`src/rtl/shift_piso_tx.sv`:
```
// rtl/shift_piso_tx.sv - double-buffered parallel-in serial-out transmitter, MSB first
// All state advances on the falling edge of CLK; CLR clears asynchronously.
module shift_piso_tx #(
  parameter int WIDTH = 4
) (
  input  logic             CLK,
  input  logic             CLR,
  input  logic [WIDTH-1:0] Din,
  input  logic             Ld_Valid,
  output logic             Ld_Ready,
  output logic             Sout,
  output logic             Sr_En_o,
  output logic             Busy,
  output logic             Done
);

  localparam int CW = $clog2(WIDTH);
  localparam logic [CW-1:0] CNT_LAST = CW'(WIDTH - 1);

  typedef enum logic {
    IDLE  = 1'b0,
    SHIFT = 1'b1
  } state_t;

  state_t           state_q, state_d;
  logic [WIDTH-1:0] sh_q, sh_d;
  logic [WIDTH-1:0] hold_q, hold_d;
  logic             hold_full_q, hold_full_d;
  logic [CW-1:0]    cnt_q, cnt_d;
  logic             done_q, done_d;
  logic             accept;

  assign accept = Ld_Valid & ~hold_full_q;

  always_ff @(negedge CLK or posedge CLR) begin
    if (CLR) begin
      state_q     <= IDLE;
      sh_q        <= '0;
      hold_q      <= '0;
      hold_full_q <= 1'b0;
      cnt_q       <= '0;
      done_q      <= 1'b0;
    end else begin
      state_q     <= state_d;
      sh_q        <= sh_d;
      hold_q      <= hold_d;
      hold_full_q <= hold_full_d;
      cnt_q       <= cnt_d;
      done_q      <= done_d;
    end
  end

  always_comb begin
    state_d     = state_q;
    sh_d        = sh_q;
    hold_d      = hold_q;
    hold_full_d = hold_full_q;
    cnt_d       = cnt_q;
    done_d      = 1'b0;

    unique case (state_q)
      IDLE: begin
        if (hold_full_q) begin
          sh_d        = hold_q;
          hold_full_d = 1'b0;
          cnt_d       = CNT_LAST;
          state_d     = SHIFT;
        end
      end
      SHIFT: begin
        if (cnt_q != '0) begin
          sh_d  = {sh_q[WIDTH-2:0], 1'b0};
          cnt_d = cnt_q - 1'b1;
        end else if (hold_full_q) begin
          // Reload on the last bit so the next word follows with no gap.
          sh_d        = hold_q;
          hold_full_d = 1'b0;
          cnt_d       = CNT_LAST;
        end else begin
          state_d = IDLE;
          done_d  = 1'b1;
        end
      end
      default: state_d = IDLE;
    endcase

    // Accept only happens with the hold buffer empty, so it never races a transfer.
    if (accept) begin
      hold_d      = Din;
      hold_full_d = 1'b1;
    end
  end

  assign Ld_Ready = ~hold_full_q;
  assign Sr_En_o  = (state_q == SHIFT);
  assign Sout     = (state_q == SHIFT) & sh_q[WIDTH-1];
  assign Busy     = (state_q == SHIFT) | hold_full_q;
  assign Done     = done_q;

endmodule

```
`config.mk`:
```
export PLATFORM = asap7
export DESIGN_NAME = shift_piso_tx
export DESIGN_NICKNAME = d
export VERILOG_FILES = /design/src/rtl/shift_piso_tx.sv
export SDC_FILE = /design/constraint.sdc
export NUM_CORES = 1
export LEC_CHECK = 0
export BUFFER_PORTS_ARGS = -buffer_cell BUFx2_ASAP7_75t_R
export CAP_MARGIN = 20
export CORE_MARGIN = 2
export CORE_UTILIZATION = 40
export CORNER = WC
export DETAILED_ROUTE_END_ITERATION = 7
export SLEW_MARGIN = 20
export SYNTH_ARGS = -nofsm -noshare
export SYNTH_HDL_FRONTEND = slang
export SYNTH_SLANG_ARGS = --single-unit
```
`constraint.sdc`:
```
# times in ps, capacitances in fF
create_clock -name CLK -period 910 [get_ports CLK]
set_clock_uncertainty 15 [all_clocks]
set_input_delay 91 -clock CLK [delete_from_list [all_inputs] [get_ports CLK]]
set_output_delay 91 -clock CLK [all_outputs]
set_load 0.5 [all_outputs]
```
==> impl_metrics.env, run 1 <==
export IMPL_run_status="finished, final reports clean"
export IMPL_cts_buffer_depth=2
export IMPL_drive_above_1_share_pct=24.5
export IMPL_ys_seq_area_share_pct=52.8
export IMPL_grt_pass1_wl_um=238
export IMPL_clkSinkCount=13
export IMPL_netlist_area_um2=9.33
export IMPL_startpoint_type="flop"
export IMPL_grt_pass1_vias=587
export IMPL_crit_required_ps=804
export IMPL_grt_start_max_net_pins=14
export IMPL_grt_setup_unrepaired="no"
export IMPL_r2r_cells=3
export IMPL_start_util_pct=42.8
export IMPL_cts_made_buffers=3
export IMPL_core_area_um2=21.8
export IMPL_nNetsFinal=106
export IMPL_antenna_cells=0
export IMPL_clk_pin_slew_ps=18
export IMPL_firstDrtPassIters=2
export IMPL_cts_max_level=1
export IMPL_drt_iter0_drc=9
export IMPL_whs_ps=88.2
export IMPL_reg2reg_to="hold_q[3]"
export IMPL_crit_arrival_ps=736
export IMPL_pre_cts_ws_ps=157
export IMPL_reg2reg_slack_ps=529
export IMPL_drt_vias_per_instance=4.36
export IMPL_crit_end="Sr_En_o"
export IMPL_wl_um=142
export IMPL_worst_slew_pin_slew_ps=166
export IMPL_relSlewSlack_pct=48.2
export IMPL_tritoncts="done"
export IMPL_dp_hpwl_um=110
export IMPL_cap_violations=0
export IMPL_drcViolationCount=0
export IMPL_yosys_warnings=1
export IMPL_ctsHoldBuffers=0
export IMPL_critPathCaptureType="primary output"
export IMPL_routabilityCongestion=0.499
export IMPL_fin_ws_ps=68.0
export IMPL_ys_ff_latch=13
export IMPL_synth_distinct_cells=13
export IMPL_io_pin_count=12
export IMPL_cts_repair_resized=0
export IMPL_syn2layout_area_growth_pct=26.6
export IMPL_port_buffers=11
export IMPL_die_x_um=8.83
export IMPL_finalSetupViolCount=0
export IMPL_avgSynthCellArea_um2=0.151
export IMPL_clkLatencyLatePin_ps=83
export IMPL_drv_slew=0
export IMPL_fp_dieArea_um2=78.0
export IMPL_p_leak_nw=87.7
export IMPL_hold_class="flop to flop"
export IMPL_die_h_um=8.83
export IMPL_postRouteAntennaNets=0
export IMPL_cts_setup_buffers=0
export IMPL_peakVddDrop_mv=2.13
export IMPL_wire_per_inst_um=1.08
export IMPL_setup_tns_ps=0
export IMPL_rows=17
export IMPL_cp_max_fo=6
export IMPL_p_per_area_nw_per_um2=5990
export IMPL_vias=576
export IMPL_crit_type="flop to primary output"
export IMPL_hold_viol_final=0
export IMPL_grt_ovfl_total=0
export IMPL_timing_rr_start="hold_full_q"
export IMPL_cts_root_buf="BUFx2"
export IMPL_crit_start="Sr_En_o"
export IMPL_synthCells=62
export IMPL_grt_usage_pct=2.43
-- placed cells by master, fill, tap and decap left out --
cell and count:
NOR2x1 6, AND4x1 1, TIEHIx1 13, NAND2x1 12
OA21x2 7, BUFx2 15, OA211x2 2, OAI21x1 1
INVx1 22, DFFASRHQNx1 13, OR3x1 1, AO21x1 5
-- cell families (layout without fill, tap and decap cells) --
family	after synthesis	in the layout	share of synthesized area [%]
DFF	13	13	52.8
buffers and inverters	13	37	11.7
AOI/OAI and AO/OA	15	15	16.1
other	1	13	0.469
and+or+nand+nor	20	20	18.9
-- Yosys cell counts --
| cell | n | share of area, % |
|---|---|---|
| OR3x1 | 1 | 0.94 |
| AND4x1 | 1 | 1.1 |
| BUFx6f | 3 | 4.7 |
| NOR2x1 | 6 | 5.6 |
| NAND2x1 | 12 | 11 |
| OA21x2 | 7 | 7.7 |
| OA211x2 | 2 | 2.5 |
| OAI21x1 | 1 | 1.3 |
| TIEHIx1 | 1 | 0.47 |
| INVx1 | 9 | 4.2 |
| BUFx12f | 1 | 2.8 |
| AO21x1 | 5 | 4.7 |
| DFFASRHQNx1 | 13 | 53 |
-- final cells by class --
cell class	instances	area [um^2]
inverter	8	0.350
fill	144	10.0
timing repair buffer	12	0.875
tap	34	0.991
clock inverter	14	0.612
sequential	13	4.93
clock buffer	3	0.219
multi-input combinational	35	3.27
tie	13	0.569
-- metal layers --
| metal | share of wire [%] | routed length, um | global-route usage, % |
|---|---|---|---|
| M3 | 44 | 62 | 4.15 |
| M4 | 14 | 20 | 2.62 |
| M2 | 38 | 54 | 4.27 |
| M6 | 0 | 0 | 0 |
| M5 | 2.8 | 4 | 1.12 |
| M7 | 0 | 0 | 0 |
-- worst max-delay path, stage by stage (launching register included) --
cell and delay [ps]:
DFFASRHQNx1 122, INVx1 39, BUFx2 36
-- registers in the layout (all words and copies together), names as in the netlist --
| signal | count |
|---|---|
| hold_q | 4 |
| sh_q | 4 |
| Sr_En_o | 1 |
| cnt_q | 2 |
| hold_full_q | 1 |
| Done | 1 |
-- per-stage QoR --
stage | instances | total power [mW] | util (%) | instance area (um^2)
global placement | 116 | 0.0614 | 50.5 | 11.0
global route | 132 | 0.0747 | 54.1 | 11.8
detailed placement | 116 | 0.0616 | 50.5 | 11.0
finish | 132 | 0.0708 | 54.1 | 11.8
CTS | 132 | 0.0715 | 54.1 | 11.8
floorplan | 74 | 0.0631 | - | 9.86
-- power by group --
part | total (mW) | internal [mW] | switching [mW]
clock network | 0.0124 | 0.00480 | 0.00759
logic | 0.0286 | 0.0156 | 0.0130
registers | 0.0298 | 0.0232 | 0.00650
total | 0.0708 | 0.0436 | 0.0270
-- worst min-delay path by stage --
| stage | start | to | slack, ps | cells past startpoint |
|---|---|---|---|---|
| 5_1_grt | hold_q[1] | hold_q[1] | 91 | 2 |
| 3_5_place_dp | hold_q[0] | hold_q[0] | 88 | 2 |
| 2_1_floorplan | hold_q[0] | hold_q[0] | 85 | 2 |
| 4_1_cts | hold_q[0] | hold_q[0] | 89 | 2 |
| 3_3_place_gp | hold_q[0] | hold_q[0] | 89 | 2 |
| 6_report | hold_q[0] | hold_q[0] | 88 | 2 |
(Power assumes the default switching activity.)
==> run 2, diff against run 1 <==
--- a/config.mk
+++ b/config.mk
@@ -6,9 +6,9 @@
 export NUM_CORES = 1
 export LEC_CHECK = 0
 export BUFFER_PORTS_ARGS = -buffer_cell BUFx2_ASAP7_75t_R
-export CAP_MARGIN = 20
+export CAP_MARGIN = 30
 export CORE_MARGIN = 2
-export CORE_UTILIZATION = 40
+export CORE_UTILIZATION = 35
 export CORNER = WC
 export DETAILED_ROUTE_END_ITERATION = 7
 export SLEW_MARGIN = 20
==> run 2 against run 1 <==
  * Sequential share of layout area down 0.20 points
  * Non-clock buffer count is the same
  * Core utilization decreased by 6.0 points
  * Highest routed layer unchanged
==> impl_metrics.env, run 2 (same netlist as run 1, synthesis figures left out) <==
export IMPL_layout_commonest_cell="INVx1"
export IMPL_place_inst=118
export IMPL_crit_end="Sr_En_o"
export IMPL_grt_ovfl_total=0
export IMPL_cts_root_buf="BUFx2"
export IMPL_p_leak_nw=87.7
export IMPL_start_util_pct=37.8
export IMPL_grt_usage_pct=2.26
export IMPL_cts_buffer_depth=2
export IMPL_postLayoutCellArea_um2=11.9
export IMPL_critPathCaptureType="primary output"
export IMPL_postRouteAntennaNets=0
export IMPL_clkLatencyLatePin_ps=84
export IMPL_drv_slew=0
export IMPL_antenna_cells=0
export IMPL_setup_tns_ps=0
export IMPL_cp_max_fo=6
export IMPL_hold_class="flop to flop"
export IMPL_relSlewSlack_pct=48.4
export IMPL_port_buffers=11
export IMPL_finalSetupViolCount=0
export IMPL_crit_required_ps=804
export IMPL_postLayoutCoreUtil_pct=48.1
export IMPL_die_x_um=9.16
export IMPL_register_area_um2=4.93
export IMPL_reg2reg_to="hold_q[1]"
export IMPL_vias=622
export IMPL_rows=18
export IMPL_holdCritStartpoint="hold_q[0]"
export IMPL_grt_pass1_vias=597
export IMPL_grt_setup_unrepaired="no"
export IMPL_ctsHoldBuffers=0
export IMPL_mostFrequentLayoutCells="22 x INVx1, 15 x BUFx2, 13 x DFFASRHQNx1, 13 x TIEHIx1, 12 x NAND2x1"
export IMPL_n_fill_cell=150
export IMPL_routabilityCongestion=0.495
export IMPL_grt_pass1_wl_um=241
export IMPL_power_mw=0.0707
export IMPL_instances_no_fill=134
export IMPL_p_per_area_nw_per_um2=5960
export IMPL_multi_input_area_um2=3.27
export IMPL_pre_cts_ws_ps=158
export IMPL_cts_repair_resized=0
export IMPL_cts_max_level=1
export IMPL_fp_dieArea_um2=84.0
export IMPL_wire_per_inst_um=1.04
export IMPL_die_h_um=9.16
export IMPL_crit_start="Sr_En_o"
export IMPL_drive_above_1_share_pct=24.5
export IMPL_clkSinkCount=13
export IMPL_fin_ws_ps=68.1
export IMPL_crit_type="flop to primary output"
export IMPL_core_area_um2=24.7
export IMPL_cts_setup_buffers=0
export IMPL_drcViolationCount=0
export IMPL_grt_start_max_net_pins=14
export IMPL_nNetsFinal=106
export IMPL_io_pin_count=12
export IMPL_peakVddDrop_mv=1.86
export IMPL_r2r_cells=3
export IMPL_timing_rr_start="hold_full_q"
export IMPL_reg2reg_slack_ps=535
export IMPL_hold_viol_final=0
export IMPL_dp_hpwl_um=110
export IMPL_reg_top3="hold_q (4), sh_q (4), cnt_q (2)"
export IMPL_firstDrtPassIters=3
export IMPL_crit_arrival_ps=736
export IMPL_placed_area_um2=11.1
export IMPL_run_status="finished, final reports clean"
export IMPL_wl_um=140
export IMPL_clk_pin_slew_ps=19
export IMPL_tritoncts="done"
export IMPL_startpoint_type="flop"
export IMPL_whs_ps=88.2
export IMPL_cts_made_buffers=3
export IMPL_syn2layout_area_growth_pct=27.2
export IMPL_worst_slew_pin_slew_ps=165
export IMPL_drt_vias_per_instance=4.64
export IMPL_drt_iter0_drc=10
export IMPL_cap_violations=0
run 2: final cells by class:
type	count	share of cell area, %
clock buffers	3	1.84
clock inverters	14	5.16
inverters	8	2.95
multi-input cells	35	27.5
flip-flops and latches	13	41.5
well taps	36	8.85
tie cells	13	4.79
repair buffers	12	7.37
run 2: report_power, final:
| part | internal [mW] | switching (mW) |
|---|---|---|
| Combinational | 0.0156 | 0.0130 |
| Clock | 0.00480 | 0.00765 |
| Sequential | 0.0232 | 0.00638 |
run 2: critical path, stage by stage, from the launching register on:
cell and delay [ps]:
DFFASRHQNx1 122, INVx1 39, BUFx2 36
run 2: metal layers:
layer | track usage [%] | up-vias | wire (um)
M1 | - | 250 | -
M2 | 3.56 | 319 | 46
M3 | 3.73 | 37 | 62
M4 | 2.41 | 16 | 21
M5 | 1.67 | 0 | 10
M6 | 0 | 0 | 0
M7 | 0 | - | 0
run 2: worst min path at each step:
stage                end  slack [ps]  cells after the start
4_1_cts        hold_q[0]          89                      2
3_5_place_dp   hold_q[0]          89                      2
5_1_grt        hold_q[2]          93                      2
6_report       hold_q[0]          88                      2
2_1_floorplan  hold_q[0]          85                      2
3_3_place_gp   hold_q[3]          89                      2
==> run 3, diff against run 2 <==
--- a/config.mk
+++ b/config.mk
@@ -11,6 +11,7 @@
 export CORE_UTILIZATION = 35
 export CORNER = WC
 export DETAILED_ROUTE_END_ITERATION = 7
+export PLACE_DENSITY = 0.54
 export SLEW_MARGIN = 20
 export SYNTH_ARGS = -nofsm -noshare
 export SYNTH_HDL_FRONTEND = slang
==> constraint.sdc (replaced) <==
# times in ps, capacitances in fF
create_clock -name CLK -period 950 [get_ports CLK]
set_clock_uncertainty 15 [all_clocks]
set_input_delay 95 -clock CLK [delete_from_list [all_inputs] [get_ports CLK]]
set_output_delay 95 -clock CLK [all_outputs]
set_load 0.5 [all_outputs]
==> run 3 against run 2 <==
  * First-iteration DRC count grew 10%
  * Sequential power shrank 4%
  * Critical path type unchanged
  * Critical endpoint unchanged
  * Setup slack gained 15 ps
  * Combinational power shrank 4%
==> impl_metrics.env, run 3 (same netlist as run 1, synthesis figures left out) <==
export IMPL_run_status="finished, final reports clean"
export IMPL_pwr_share_seq_pct=41.9
export IMPL_relSlewSlack_pct=47.8
export IMPL_wl_um=142
export IMPL_wire_per_inst_um=1.06
export IMPL_mostFrequentLayoutCells="22 x INVx1, 15 x BUFx2, 13 x DFFASRHQNx1, 13 x TIEHIx1, 12 x NAND2x1"
export IMPL_m4_length_um=15
export IMPL_min_path_cells=2
export IMPL_drive_above_1_share_pct=24.5
export IMPL_routabilityCongestion=0.510
export IMPL_drt_vias_per_instance=4.43
export IMPL_cts_root_buf="BUFx2"
export IMPL_dr_wl_m3_um=70
export IMPL_grt_start_max_net_pins=14
export IMPL_crit_type="flop to primary output"
export IMPL_postLayoutCellArea_um2=11.9
export IMPL_antenna_cells=0
export IMPL_finalSetupViolCount=0
export IMPL_dp_hpwl_um=112
export IMPL_setup_tns_ps=0
export IMPL_cts_setup_buffers=0
export IMPL_worst_slew_pin_slew_ps=167
export IMPL_startpoint_type="flop"
export IMPL_placed_area_um2=11.1
export IMPL_cts_repair_resized=0
export IMPL_hold_viol_final=0
export IMPL_r2r_cells=3
export IMPL_drt_m2_wl_um=51
export IMPL_timing_rr_start="hold_full_q"
export IMPL_critPathCaptureType="primary output"
export IMPL_layout_commonest_cell="INVx1"
export IMPL_cpPeakStageDelay_ps=122
export IMPL_hold_end="hold_q[0]"
export IMPL_rows=18
export IMPL_p_leak_nw=87.7
export IMPL_start_util_pct=37.8
export IMPL_cts_made_buffers=3
export IMPL_reg2reg_slack_ps=573
export IMPL_peakVddDrop_mv=2.08
export IMPL_cp_cell_sequence="INVx1, BUFx2"
export IMPL_crit_family="flip-flops"
export IMPL_p_switching_mw=0.0260
export IMPL_power_mw=0.0679
export IMPL_path_buf_inv=2
export IMPL_postRouteAntennaNets=0
export IMPL_drt_iter0_drc=11
export IMPL_reg_top3="hold_q (4), sh_q (4), cnt_q (2)"
export IMPL_sw_frac_of_total_pct=38.3
export IMPL_p_per_area_nw_per_um2=5720
export IMPL_syn2layout_area_growth_pct=27.2
export IMPL_drv_slew=0
export IMPL_firstDrtPassIters=3
export IMPL_hold_class="flop to flop"
export IMPL_grt_ovfl_total=0
export IMPL_grt_pass1_vias=559
export IMPL_drcViolationCount=0
export IMPL_p_comb_share_pct=40.5
export IMPL_postLayoutCoreUtil_pct=48.1
export IMPL_grt_usage_pct=2.18
export IMPL_clkLatencyLatePin_ps=84
export IMPL_crit_arrival_ps=757
export IMPL_tritoncts="done"
export IMPL_cts_buffer_depth=2
export IMPL_grt_pass1_wl_um=228
export IMPL_cp_max_fo=6
export IMPL_clkSinkCount=13
export IMPL_critPathSlowestCell="DFFASRHQNx1"
export IMPL_io_pin_count=12
export IMPL_fp_dieArea_um2=84.0
export IMPL_cap_violations=0
export IMPL_reg2reg_to="hold_q[2]"
export IMPL_die_x_um=9.16
export IMPL_grt_setup_unrepaired="no"
export IMPL_crit_required_ps=840
export IMPL_highest_layer="M5"
export IMPL_vias=593
export IMPL_clkPwrFrac_pct=17.6
export IMPL_die_h_um=9.16
export IMPL_clk_pin_slew_ps=18
export IMPL_port_buffers=11
export IMPL_nNetsFinal=106
export IMPL_core_area_um2=24.7
export IMPL_p_int_mw=0.0418
export IMPL_cts_max_level=1
export IMPL_holdCritStartpoint="hold_q[0]"
export IMPL_ctsHoldBuffers=0
run 3: cell counts in the layout (fill, tap and decap cells not counted):
No cell type changed its count.
run 3: metrics by stage:
stage | hold slack [ps] | worst slack, ps | std cells
detailed placement | 89.1 | 173 | 118
finish | 88.5 | 83.2 | 134
floorplan | 85.4 | 188 | 74
global placement | 89.1 | 176 | 118
CTS | 89.7 | 82.1 | 134
global route | 92.7 | 69.8 | 134
run 3: final cells by class:
type	instances	area (um^2)
clock inverter	14	0.612
sequential	13	4.93
timing repair buffer	12	0.875
multi-input combinational	35	3.27
tap	36	1.05
inverter	8	0.350
clock buffer	3	0.219
fill	171	12.8
tie	13	0.569
run 3: layer usage:
layer,vias to the layer above,global-route usage (%)
M7,-,0
M6,0,0
M5,0,1.53
M4,8,2.27
M3,24,3.41
M2,311,3.78
M1,250,-
run 3: worst register-to-register path: stages, from the launching register on:
cell	delay, ps
DFFASRHQNx1	118
BUFx2	73
NAND2x1	81
OA21x2	56
run 3: how the worst max path moves through the flow:
stage / startpoint / to / slack [ps] / cells after the start
finish: Sr_En_o / Sr_En_o / 83 / 2
global route: Sr_En_o / Sr_En_o / 70 / 2
CTS: Sr_En_o / Sr_En_o / 82 / 2
detailed placement: Sr_En_o / Sr_En_o / 173 / 2
global placement: Sr_En_o / Sr_En_o / 176 / 2
floorplan: hold_full_q / Busy / 188 / 3
run 3: power groups by stage:
stage	sequential [mW]	clock, mW	combinational (mW)
2_1_floorplan	0.0274	0.00255	0.0305
3_3_place_gp	0.0287	0.00255	0.0277
3_5_place_dp	0.0287	0.00255	0.0279
4_1_cts	0.0285	0.0121	0.0279
5_1_grt	0.0289	0.0131	0.0292
6_report	0.0285	0.0119	0.0275
